### config.mk
export PLATFORM = asap7
export DESIGN_NAME = wm_refill_fifo_flat
export DESIGN_NICKNAME = d
export VERILOG_FILES = /design/src/rtl/wm_refill_fifo_if.sv /design/src/rtl/wm_refill_fifo.sv /design/src/flat_wrapper.sv
export SDC_FILE = /design/constraint.sdc
export NUM_CORES = 1
export LEC_CHECK = 0
export BUFFER_PORTS_ARGS = -buffer_cell BUFx4_ASAP7_75t_R
export CAP_MARGIN = 20
export CORE_ASPECT_RATIO = 0.6
export CORE_UTILIZATION = 55
export CORNER = BC
export DETAILED_ROUTE_END_ITERATION = 6
export PLACE_DENSITY = 0.76
export SKIP_LAST_GASP = 1
export SLEW_MARGIN = 20
export SYNTH_ARGS = -nofsm -noshare
export SYNTH_HDL_FRONTEND = slang
export SYNTH_SLANG_ARGS = --single-unit
### constraint.sdc
# times in ps, capacitances in fF
create_clock -name clk -period 580 [get_ports clk]
set_input_delay 29 -clock clk [delete_from_list [all_inputs] [get_ports clk]]
set_output_delay 29 -clock clk [all_outputs]
set_load 5 [all_outputs]
### src/rtl/wm_refill_fifo_if.sv
// Consumer-side bus of the watermark refill FIFO: pop request, read data and occupancy status.
interface wm_refill_fifo_if #(
    parameter int DATA_WIDTH = 8,
    parameter int DEPTH      = 8
);
    localparam int CW = $clog2(DEPTH) + 1;

    logic                  rd_en;
    logic [DATA_WIDTH-1:0] data_out;
    logic                  empty;
    logic                  full;
    logic [CW-1:0]         fifo_words;

    modport master (output rd_en, input data_out, empty, full, fifo_words);
    modport slave  (input rd_en, output data_out, empty, full, fifo_words);
endinterface

### src/rtl/wm_refill_fifo.sv
// Synchronous FIFO with a hysteresis refill engine that fills to hi_wm and resumes at lo_wm.
// Optional sticky underflow/starved flags are built when WM_FIFO_ERR_EN is defined.
module wm_refill_fifo #(
    parameter int DATA_WIDTH = 8,
    parameter int DEPTH      = 8,
    parameter int SEED       = 0,
    localparam int CW        = $clog2(DEPTH) + 1
) (
    input  logic                  clk,
    input  logic                  rst_n,
    input  logic                  refill_en,
    input  logic [CW-1:0]         hi_wm,
    input  logic [CW-1:0]         lo_wm,
    output logic                  wr_en,
    output logic [DATA_WIDTH-1:0] wr_data,
    output logic                  refilling,
    input  logic                  clr_err,
    output logic                  underflow,
    output logic                  starved,
    wm_refill_fifo_if.slave       bus
);
    localparam int AW = $clog2(DEPTH);

    typedef enum logic [1:0] {IDLE, FILL, HOLD} state_t;

    function automatic logic [CW-1:0] f_min(input logic [CW-1:0] a, input logic [CW-1:0] b);
        return (a < b) ? a : b;
    endfunction

    state_t                r_state;
    logic                  r_refilling;
    logic [AW-1:0]         r_wr_ptr;
    logic [AW-1:0]         r_rd_ptr;
    logic [CW-1:0]         r_words;
    logic [DATA_WIDTH-1:0] r_data_out;
    logic [DATA_WIDTH-1:0] r_gen;
    logic [DATA_WIDTH-1:0] r_mem [DEPTH];

    logic [CW-1:0] w_hi_eff;
    logic [CW-1:0] w_lo_eff;
    logic          w_empty;
    logic          w_full;
    logic          w_wr;
    logic          w_rd;
    logic [CW-1:0] w_count_next;

    assign w_hi_eff     = f_min(hi_wm, CW'(DEPTH));
    // Low mark kept strictly below the high mark so the hysteresis band never collapses.
    assign w_lo_eff     = (w_hi_eff == '0) ? '0 : f_min(lo_wm, w_hi_eff - CW'(1));
    assign w_empty      = (r_words == '0);
    assign w_full       = (r_words == CW'(DEPTH));
    assign w_wr         = (r_state == FILL) && !w_full && (w_hi_eff != '0);
    assign w_rd         = bus.rd_en && !w_empty;
    assign w_count_next = r_words + CW'(w_wr) - CW'(w_rd);

    always_ff @(posedge clk) begin
        if (!rst_n) begin
            r_state     <= IDLE;
            r_refilling <= 1'b0;
        end else begin
            case (r_state)
                IDLE: begin
                    if (refill_en) begin
                        r_state     <= FILL;
                        r_refilling <= 1'b1;
                    end
                end
                FILL: begin
                    if (!refill_en) begin
                        r_state     <= IDLE;
                        r_refilling <= 1'b0;
                    end else if (w_count_next >= w_hi_eff) begin
                        r_state     <= HOLD;
                        r_refilling <= 1'b0;
                    end
                end
                HOLD: begin
                    if (!refill_en) begin
                        r_state     <= IDLE;
                        r_refilling <= 1'b0;
                    end else if (w_count_next <= w_lo_eff) begin
                        r_state     <= FILL;
                        r_refilling <= 1'b1;
                    end
                end
                default: begin
                    r_state     <= IDLE;
                    r_refilling <= 1'b0;
                end
            endcase
        end
    end

    always_ff @(posedge clk) begin
        if (!rst_n) begin
            r_wr_ptr   <= '0;
            r_rd_ptr   <= '0;
            r_words    <= '0;
            r_data_out <= '0;
            r_gen      <= DATA_WIDTH'(SEED);
        end else begin
            r_words <= w_count_next;
            if (w_wr) begin
                r_wr_ptr <= r_wr_ptr + AW'(1);
                r_gen    <= r_gen + DATA_WIDTH'(1);
            end
            if (w_rd) begin
                r_rd_ptr   <= r_rd_ptr + AW'(1);
                r_data_out <= r_mem[r_rd_ptr];
            end
        end
    end

    // Storage is not reset; pointer reset alone discards the contents.
    always_ff @(posedge clk) begin
        if (w_wr) begin
            r_mem[r_wr_ptr] <= r_gen;
        end
    end

    assign wr_en          = w_wr;
    assign wr_data        = r_gen;
    assign refilling      = r_refilling;
    assign bus.data_out   = r_data_out;
    assign bus.empty      = w_empty;
    assign bus.full       = w_full;
    assign bus.fifo_words = r_words;

`ifdef WM_FIFO_ERR_EN
    logic r_underflow;
    logic r_starved;

    always_ff @(posedge clk) begin
        if (!rst_n || clr_err) begin
            r_underflow <= 1'b0;
            r_starved   <= 1'b0;
        end else begin
            if (bus.rd_en && w_empty) begin
                r_underflow <= 1'b1;
            end
            if (bus.rd_en && w_empty && (r_state == FILL)) begin
                r_starved <= 1'b1;
            end
        end
    end

    assign underflow = r_underflow;
    assign starved   = r_starved;
`else
    logic w_unused_clr;
    assign w_unused_clr = clr_err;
    assign underflow    = 1'b0;
    assign starved      = 1'b0;
`endif

endmodule

### src/flat_wrapper.sv
// flat-port wrapper written by rule: the top's interface ports become plain ports
module wm_refill_fifo_flat 
#(
    parameter int DATA_WIDTH = 8,
    parameter int DEPTH      = 8,
    parameter int SEED       = 0,
    localparam int CW        = $clog2(DEPTH) + 1
)
  (clk, rst_n, refill_en, hi_wm, lo_wm, wr_en, wr_data, refilling, clr_err, underflow, starved, bus_rd_en, bus_data_out, bus_empty, bus_full, bus_fifo_words);
  wm_refill_fifo_if #(.DATA_WIDTH(DATA_WIDTH), .DEPTH(DEPTH)) bus_i ();
  input  logic clk;
  input  logic rst_n;
  input  logic refill_en;
  input  logic [CW-1:0] hi_wm;
  input  logic [CW-1:0] lo_wm;
  output logic wr_en;
  output logic [DATA_WIDTH-1:0] wr_data;
  output logic refilling;
  input  logic clr_err;
  output logic underflow;
  output logic starved;
  input wire logic [$bits(bus_i.rd_en)-1:0] bus_rd_en;
  output wire logic [$bits(bus_i.data_out)-1:0] bus_data_out;
  output wire logic [$bits(bus_i.empty)-1:0] bus_empty;
  output wire logic [$bits(bus_i.full)-1:0] bus_full;
  output wire logic [$bits(bus_i.fifo_words)-1:0] bus_fifo_words;
  assign bus_i.rd_en = bus_rd_en;
  assign bus_data_out = bus_i.data_out;
  assign bus_empty = bus_i.empty;
  assign bus_full = bus_i.full;
  assign bus_fifo_words = bus_i.fifo_words;
  wm_refill_fifo #(.DATA_WIDTH(DATA_WIDTH), .DEPTH(DEPTH), .SEED(SEED)) u_core (.clk(clk), .rst_n(rst_n), .refill_en(refill_en), .hi_wm(hi_wm), .lo_wm(lo_wm), .wr_en(wr_en), .wr_data(wr_data), .refilling(refilling), .clr_err(clr_err), .underflow(underflow), .starved(starved), .bus(bus_i));
endmodule
==> impl_metrics.tcl, run 1 <==
set metrics [dict create \
    synthArstFlopShare_pct 0 \
    drive_gt1_share_pct 35.82 \
    synth_commonest_cells "NAND2x1 (104), DFFHQNx1 (92), INVx1 (68), OA21x2 (65), OA211x2 (43)" \
    cp-end-kind "flip-flop" \
    dp_hpwl_um 884.4 \
    post-synth-top-count-cell "NAND2x1" \
    route.top_layer_used "M5" \
    vias_per_cell 7.551 \
    ys_ff_latch 92 \
    cp-start-kind "flip-flop" \
    synthToLayoutAreaGrowth_pct 7.177 \
    syn_inst 532 \
    ys_types 44 \
    finalSetupViolations 0 \
    crit_top_cell "OA211x2" \
    fin_cells 612 \
    max_stage_delay_ps 52 \
    crit_type "reg2reg" \
    r2r_setup_slack_ps 222 \
    hold_class "in2reg" \
    crit_chain "INVx2, AND4x1, OR2x6, NOR2x1, FAx1, BUFx3, OA211x2, OA211x2, OR4x1, MAJx2, OA222x2, AOI221x1" \
    synth_top_area_cell "DFFHQNx1" \
    ys_seq_area_share_pct 39.66 \
    outcome "completed" \
    grt_overflow_total 0 \
    dr_wl_m4_um 151 \
    grt_pass1_vias 4066 \
    drv_cap 0 \
    holdWs_ps 7.874 \
    ir_drop_mv 2.921 \
    track_usage_pct 9.382 \
    rows 31 \
    cts-resized-gates 0 \
    hold_viol_final 0 \
    utilization_pct 60.76 \
    cts_root_buf "BUFx4" \
    drt_wl_total_um 1286 \
    place_congestion 0.5532 \
    vias 4621 \
    synthFlopType "DFFHQNx1" \
    cp.arrival_ps 396 \
    period_minus_slack_ps 357.9 \
    cts_tree "done" \
    die_x_um 16.32 \
    cts_setup_buffers 0 \
    worst_slew_pin_slew_ps 214.0 \
    cts_sinks 92 \
    wl_per_cell_um 2.101 \
    cp_max_fo 7 \
    rsz0062_at_grt "false" \
    synth_top_area_share_pct 39.66 \
    wl_m2_um 562 \
    nets 559 \
    numPortBuffers 35 \
    dieHeight_um 10.59 \
    fmax_ghz 2.794 \
    drt_iter0_markers 71 \
    h-tree-depth 3 \
    ys_warn_count 1 \
    syn_avg_cell_area_um2 0.1272 \
    leakagePower_nw 48.60 \
    cts_made_buffers 9 \
    power_density_mw_per_mm2 12430 \
    ant_nets 0 \
    first_pass_iters 4 \
    grt_max_degree 67 \
    final_max_slew_viol_count 0 \
    dp.cells 596 \
    m3_length_um 537 \
    synth_area_um2 67.65 \
    ios 39 \
    tns_ps 0 \
    fp.coreArea_um2 119.3 \
    start_util_pct 56.70 \
    timing.final.crit_share_pct 61.71 \
    fin_skew_ps 4.404 \
    drc 0 \
    cp_slowest_cell "DFFHQNx1" \
    hold_buffers 0 \
    grt_pass1_wl_um 2045 \
    synthTopCellsByArea "DFFHQNx1 (40%), NAND2x1 (13%), OA21x2 (9.8%), OA211x2 (7.4%), INVx1 (4.4%)" \
    clock_latency_ps 50 \
    clk_path_buf_depth 2 \
    antennaDiodeCount 0 \
    path_clk_slew_ps 24 \
    dieArea_um2 172.8 \
    critPathRequiredTime_ps 618 \
    slew_headroom_pct 33.14 \
]
-- area by class of cell --
class,count,area (µm²)
clock inverters,4,0.8602
fillers,628,46.82
clock buffers,12,2.231
well taps,62,1.808
repair buffers,36,3.660
multi-input cells,334,33.90
tie cells,2,0.08748
inverters,70,3.120
flip-flops and latches,92,26.84
-- worst paths after layout --
| path | cells past startpoint | to | start |
|---|---|---|---|
| worst max-delay path | 12 | u_core.r_state[1] | u_core.bus.fifo_words[3] |
| worst min-delay path | 2 | u_core.wr_data[0] | rst_n |
| worst max register to register | 12 | u_core.r_state[1] | u_core.bus.fifo_words[3] |
| worst min register to register | 2 | u_core.r_mem[3][7] | u_core.r_mem[3][7] |
-- logic make-up after synthesis --
logic type                 count (synthesis)  synth area share (%)
xor gates and xnor gates                   9                 2.177
AOI/OAI and AO/OA                        135                 22.05
adders and majority gates                  2                0.4957
buffers and inverters                    105                 10.17
other                                      1               0.06466
DFF                                       92                 39.66
and+or+nand+nor                          188                 25.39
-- power by group --
part | switching (W) | total [W] | internal (W)
clock network | 0.0000945 | 0.000207 | 0.000112
registers | 0.0000632 | 0.000385 | 0.000322
logic | 0.000133 | 0.000309 | 0.000176
-- registers in the layout, summed over array words and instances (netlist names) --
name                   flops
u_core.r_mem              64
u_core.bus.data_out        8
u_core.wr_data             8
u_core.bus.fifo_words      4
u_core.r_rd_ptr            3
u_core.r_wr_ptr            3
u_core.r_state             2
-- critical path, delay by kind of cell, from the launching register on --
family                   cells  cell delay [ps]
flip-flops                   1               52
adder cells (fa/ha/maj)      2               56
AND/OR/NAND/NOR              4              112
buffers and inverters        2               34
AO/OA/AOI/OAI                4               87
-- cell usage in the layout (no fill, tap or decap), types with 2 or more instances in the layout --
cell,n
NAND2x1,104
AO22x1,2
OAI21x1,3
OR4x1,2
OR5x1,2
NOR3x1,2
BUFx4,44
AO21x1,13
AND4x1,2
NOR2x1,9
OA21x2,65
AOI221x1,2
XNOR2x2,6
XNOR2x1,2
BUFx24,3
AND2x2,8
CKINVDCx5p33,2
DFFHQNx1,91
TIELOx1,2
AND3x1,13
AO221x1,2
OR3x1,31
OR2x2,7
OA211x2,43
INVx1,68
-- through the flow --
step / cell area (µm²) / worst slack [ps] / power (W)
2_1_floorplan: 67.69 / 238.5 / 0.0006580
3_5_place_dp: 69.42 / 212.6 / 0.0007030
5_1_grt: 72.51 / 210.7 / 0.0009254
6_report: 72.51 / 222.1 / 0.0009013
3_3_place_gp: 69.42 / 218.5 / 0.0006996
4_1_cts: 72.51 / 223.6 / 0.0009008
-- layer usage --
metal,track usage [%],vias up
M3,15.90,305
M6,0,0
M7,0,-
M1,-,1777
M4,3.282,47
M5,2.098,0
M2,24.75,2492
Power figures use the tool's default switching activity.
==> inputs of run 2 (changes only) <==
--- a/config.mk
+++ b/config.mk
@@ -8,10 +8,10 @@
 export BUFFER_PORTS_ARGS = -buffer_cell BUFx4_ASAP7_75t_R
 export CAP_MARGIN = 20
 export CORE_ASPECT_RATIO = 0.6
-export CORE_UTILIZATION = 55
+export CORE_UTILIZATION = 54
 export CORNER = BC
 export DETAILED_ROUTE_END_ITERATION = 6
-export PLACE_DENSITY = 0.76
+export PLACE_DENSITY = 0.77
 export SKIP_LAST_GASP = 1
 export SLEW_MARGIN = 20
 export SYNTH_ARGS = -nofsm -noshare
==> constraint.sdc (replaced) <==
# times in ps, capacitances in fF
create_clock -name clk -period 320 [get_ports clk]
set_input_delay 16 -clock clk [delete_from_list [all_inputs] [get_ports clk]]
set_output_delay 16 -clock clk [all_outputs]
set_load 5 [all_outputs]
==> impl_metrics.tcl, run 2 (synthesized netlist as in run 1, its figures left out) <==
set metrics [dict create \
    cp_max_fo 6 \
    hold_viol_final 0 \
    wl_per_cell_um 2.070 \
    rsz0062_at_grt "true" \
    dieHeight_um 10.67 \
    drc 0 \
    ir_drop_mv 5.428 \
    fmax_ghz 3.171 \
    cp.arrival_ps 352 \
    drv_cap 0 \
    timing.final.crit_share_pct 98.55 \
    dieArea_um2 175.5 \
    switchingPower_w 0.0005311 \
    finalSetupViolations 0 \
    die_x_um 16.45 \
    drt_iter0_markers 100 \
    cp-end-kind "flip-flop" \
    drt_wl_total_um 1300 \
    ios 39 \
    leakagePower_nw 49.52 \
    final_max_slew_viol_count 0 \
    place_congestion 0.5780 \
    largest_register_ffs 64 \
    hold_class "in2reg" \
    swShare_pct 33.83 \
    critPathRequiredTime_ps 357 \
    cts_root_buf "BUFx4" \
    clock_latency_ps 50 \
    h-tree-depth 3 \
    layout_common_cells "NAND2x1 (104), DFFHQNx1 (89), INVx1 (68), OA21x2 (65), BUFx4 (44)" \
    nets 575 \
    design_power_total_w 0.001570 \
    final_common_cell "NAND2x1" \
    fp.coreArea_um2 120.7 \
    dp_hpwl_um 913 \
    utilization_pct 60.34 \
    top_register "u_core.r_mem" \
    antennaDiodeCount 0 \
    p_int_w 0.001039 \
    dr_wl_m4_um 159 \
    fin_skew_ps 4.398 \
    p_comb_share_pct 40.2 \
    period_minus_slack_ps 315.4 \
    drive_gt1_share_pct 38.16 \
    seqPwrFrac_pct 42.4 \
    grt_pass1_vias 4139 \
    power_density_mw_per_mm2 21560 \
    cts_tree "done" \
    rows 31 \
    cts_sinks 92 \
    path_clk_slew_ps 23 \
    cts_made_buffers 9 \
    ant_nets 0 \
    outcome "completed" \
    design_area_um2 72.81 \
    grt_pass1_wl_um 2047 \
    worst_slew_pin_slew_ps 127.0 \
    fillers 598 \
    route.top_layer_used "M5" \
    grt_overflow_total 0 \
    numPortBuffers 35 \
    wl_m2_um 565 \
    crit_type "reg2reg" \
    start_util_pct 56.06 \
    vias 4696 \
    vias_per_cell 7.478 \
    synthToLayoutAreaGrowth_pct 7.630 \
    slew_headroom_pct 60.30 \
    placed_area_um2 70.55 \
    m3_length_um 537 \
    cp-start-kind "flip-flop" \
    clk_path_buf_depth 2 \
    first_pass_iters 4 \
    pwr-share-clk_pct 17.4 \
    track_usage_pct 9.274 \
    grt_max_degree 31 \
]
## run 2: cell types whose count changed in the layout (fill, tap and decap cells not counted), sizes merged
cell / change
CKINVDC: -2
INV: +3
BUF: +15
## run 2: cell type report
class	instances	area, µm²	area share (%)
tie cells	2	0.08748	0.1201
repair buffers	52	5.176	7.109
clock buffers	11	1.268	1.742
inverters	70	3.120	4.285
flip-flops and latches	92	26.87	36.90
well taps	62	1.808	2.483
multi-input cells	334	33.96	46.64
clock inverters	5	0.5249	0.7209
## run 2: critical path, stage by stage, from the launching register on
cell and delay [ps]:
DFFHQNx2 53, INVx2 10, AND4x1 27, OR2x6 20, NOR2x2 8, FAx1 34
BUFx8 25, OA211x2 23, OA211x2 26, OR4x1 23, MAJx2 19, OA222x2 21
AOI221x1 12
## run 2: metal layers
layer | vias to the layer above | global-route usage, %
M5 | 0 | 1.935
M2 | 2579 | 25.12
M6 | 0 | 0
M4 | 44 | 3.216
M3 | 262 | 15.40
M7 | - | 0
M1 | 1811 | -
## run 2: power groups by stage
stage | registers, W | clock network (W) | logic (W)
2_1_floorplan | 0.000662 | 0 | 0.000533
3_3_place_gp | 0.000682 | 0 | 0.000610
3_5_place_dp | 0.000684 | 0 | 0.000614
4_1_cts | 0.000665 | 0.000275 | 0.000617
5_1_grt | 0.000671 | 0.000288 | 0.000654
6_report | 0.000665 | 0.000274 | 0.000631
## run 2: path summary, 6_finish.rpt
| kind | cells after the start | start | slack, ps | to |
|---|---|---|---|---|
| worst min register to register | 2 | u_core.r_mem[1][3] | 45 | u_core.r_mem[1][3] |
| worst min-delay path | 3 | hi_wm[2] | 2 | u_core.r_state[1] |
| worst max-delay path | 12 | u_core.bus.fifo_words[3] | 5 | u_core.r_state[1] |
| worst max register to register | 12 | u_core.bus.fifo_words[3] | 5 | u_core.r_state[1] |
## run 2: timing repair
action,4_1_cts,5_1_grt
hold buffers,2,0
endpoints found under the hold margin,12,0
setup endpoints to repair,0,1
setup buffers,0,3
resized for setup,0,3
## run 2: through the flow
stage | setup TNS (ps) | std cells | hold WS (ps) | worst slack (ps)
after CTS | 0 | 625 | 1.055 | 4.146
after floorplan | -3.744 | 533 | 24.09 | -3.744
after global placement | 0 | 607 | 44.89 | 9.675
final | 0 | 628 | 2.189 | 4.641
after global routing | -3.285 | 628 | 0.3579 | -3.285
after detailed placement | 0 | 607 | 44.82 | 5.850
==> inputs of run 3 (changes only) <==
--- a/config.mk
+++ b/config.mk
@@ -8,10 +8,10 @@
 export BUFFER_PORTS_ARGS = -buffer_cell BUFx4_ASAP7_75t_R
 export CAP_MARGIN = 20
 export CORE_ASPECT_RATIO = 0.6
-export CORE_UTILIZATION = 54
+export CORE_UTILIZATION = 55
 export CORNER = BC
 export DETAILED_ROUTE_END_ITERATION = 6
-export PLACE_DENSITY = 0.77
+export PLACE_DENSITY = 0.76
 export SKIP_LAST_GASP = 1
 export SLEW_MARGIN = 20
 export SYNTH_ARGS = -nofsm -noshare
==> constraint.sdc (replaced) <==
# times in ps, capacitances in fF
create_clock -name clk -period 330 [get_ports clk]
set_input_delay 16.5 -clock clk [delete_from_list [all_inputs] [get_ports clk]]
set_output_delay 16.5 -clock clk [all_outputs]
set_load 5 [all_outputs]
==> impl_metrics.tcl, run 3 (synthesized netlist as in run 1, its figures left out) <==
set metrics [dict create \
    crit_type "reg2reg" \
    top_register "u_core.r_mem" \
    cp_max_fo 7 \
    fillers 604 \
    ios 39 \
    clock_latency_ps 49 \
    grt_max_degree 51 \
    synthToLayoutAreaGrowth_pct 8.255 \
    numPortBuffers 35 \
    drt_iter0_markers 126 \
    outcome "completed" \
    drt_wl_total_um 1299 \
    slew_headroom_pct 60.21 \
    timing.rr.start "u_core.bus.fifo_words[0]" \
    nets 571 \
    fin_skew_ps 3.776 \
    clk_path_buf_depth 2 \
    worst_slew_pin_slew_ps 127.3 \
    first_pass_iters 4 \
    grt_pass1_wl_um 2042 \
    period_minus_slack_ps 321.1 \
    grt_overflow_total 0 \
    dieHeight_um 10.59 \
    antennaDiodeCount 0 \
    p_int_w 0.001090 \
    fmax_ghz 3.115 \
    critPathRequiredTime_ps 366 \
    grt_pass1_vias 4163 \
    crit_family "compound AO/OA/AOI/OAI gates" \
    cp_num_buf_inv 1 \
    rsz0062_at_grt "false" \
    cp_slowest_cell "DFFHQNx2" \
    wl_per_cell_um 2.082 \
    crit_chain "XOR2x2, OR2x2, NOR2x2, FAx1, BUFx6f, OA211x2, OA211x2, OR4x1, MAJx2, OA222x2, AOI221x1" \
    crit_top_cell "OA211x2" \
    cp-end-kind "flip-flop" \
    power_density_mw_per_mm2 21740 \
    h-tree-depth 3 \
    r2r_setup_slack_ps 9 \
    layout_common_cells "NAND2x1 (104), DFFHQNx1 (89), INVx1 (68), OA21x2 (65), BUFx4 (44)" \
    fp.coreArea_um2 119.3 \
    p_comb_share_pct 37.6 \
    vias_per_cell 7.426 \
    crit_path_start "u_core.bus.fifo_words[0]" \
    cts_tree "done" \
    finalSetupViolations 0 \
    dieArea_um2 172.8 \
    rows 31 \
    seqPwrFrac_pct 40.2 \
    max_stage_delay_ps 52 \
    cp-start-kind "flip-flop" \
    final_max_slew_viol_count 0 \
    utilization_pct 61.38 \
    leakagePower_nw 50.01 \
    path_clk_slew_ps 21 \
    dp_hpwl_um 916.6 \
    final_common_cell "NAND2x1" \
    pwr-share-clk_pct 22.2 \
    swShare_pct 31.55 \
    hold_viol_final 0 \
    timing.final.crit_share_pct 97.29 \
    cp.arrival_ps 357 \
    path_depth 11 \
    cts_sinks 92 \
    ir_drop_mv 6.660 \
    rr_worst_depth 11 \
    crit_end "u_core.r_state[1]" \
    ant_nets 0 \
    tns_ps 0 \
    largest_register_ffs 64 \
    track_usage_pct 9.342 \
    cts_made_buffers 9 \
    drive_gt1_share_pct 37.72 \
    drv_cap 0 \
    drc 0 \
    vias 4634 \
    cts_root_buf "BUFx4" \
    switchingPower_w 0.0005022 \
    place_congestion 0.5632 \
    start_util_pct 56.70 \
    hold_class "in2reg" \
    r2r-end "u_core.r_state[1]" \
    holdWs_ps 4.096 \
    die_x_um 16.32 \
]
-- run 3: stage by stage --
step / area (µm²) / cells / setup slack, ps / power, W
floorplan: 67.83 / 533 / 0.04360 / 0.001159
global placement: 70.38 / 605 / 9.693 / 0.001246
detailed placement: 70.38 / 605 / 4.587 / 0.001251
CTS: 73.12 / 623 / 6.906 / 0.001590
global route: 73.24 / 624 / 0.2997 / 0.001631
finish: 73.24 / 624 / 8.939 / 0.001592
-- run 3: worst min-delay path by stage --
stage,from,to,slack [ps],depth (start not counted)
2_1_floorplan,rst_n,u_core.bus.fifo_words[1],25,2
3_3_place_gp,u_core.r_mem[7][6],u_core.r_mem[7][6],45,2
3_5_place_dp,u_core.r_mem[7][1],u_core.r_mem[7][1],45,2
4_1_cts,hi_wm[2],u_core.r_state[1],3,3
5_1_grt,hi_wm[2],u_core.r_state[1],4,3
6_report,hi_wm[2],u_core.r_state[1],4,3
-- run 3: layer usage --
metal	track usage [%]	vias to the layer above	wire length (µm)
M7	0	-	0
M6	0	0	0
M5	1.902	0	31
M4	2.758	42	134
M3	16.39	288	573
M2	24.64	2500	559
M1	-	1804	-
-- run 3: power groups by stage --
stage	logic [W]	clock network, W	registers, W
2_1_floorplan	0.000517	0	0.000642
3_3_place_gp	0.000590	0	0.000656
3_5_place_dp	0.000594	0	0.000657
4_1_cts	0.000597	0.000353	0.000640
5_1_grt	0.000622	0.000363	0.000646
6_report	0.000599	0.000353	0.000640
-- run 3: cell type report --
class	instances	area (µm²)	share of cell area [%]
clock buffers	14	2.420	3.305
clock inverters	2	0.1750	0.2389
inverters	70	3.120	4.260
multi-input cells	334	33.96	46.37
flip-flops and latches	92	26.87	36.69
well taps	62	1.808	2.469
tie cells	2	0.08748	0.1195
repair buffers	48	4.797	6.550
-- run 3: what timing repair did --
| item | in CTS | in global routing |
|---|---|---|
| resized for setup | 0 | 2 |
| hold buffers | 2 | 0 |
| endpoints found under the setup margin | 0 | 1 |
| endpoints found under the hold margin | 10 | 0 |
| setup buffers | 0 | 1 |
-- run 3: worst register-to-register path, stage by stage, from the launching register on --
cell,delay (ps)
DFFHQNx2,52
XOR2x2,30
OR2x2,22
NOR2x2,12
FAx1,39
BUFx6f,22
OA211x2,25
OA211x2,27
OR4x1,25
MAJx2,22
OA222x2,21
AOI221x1,11
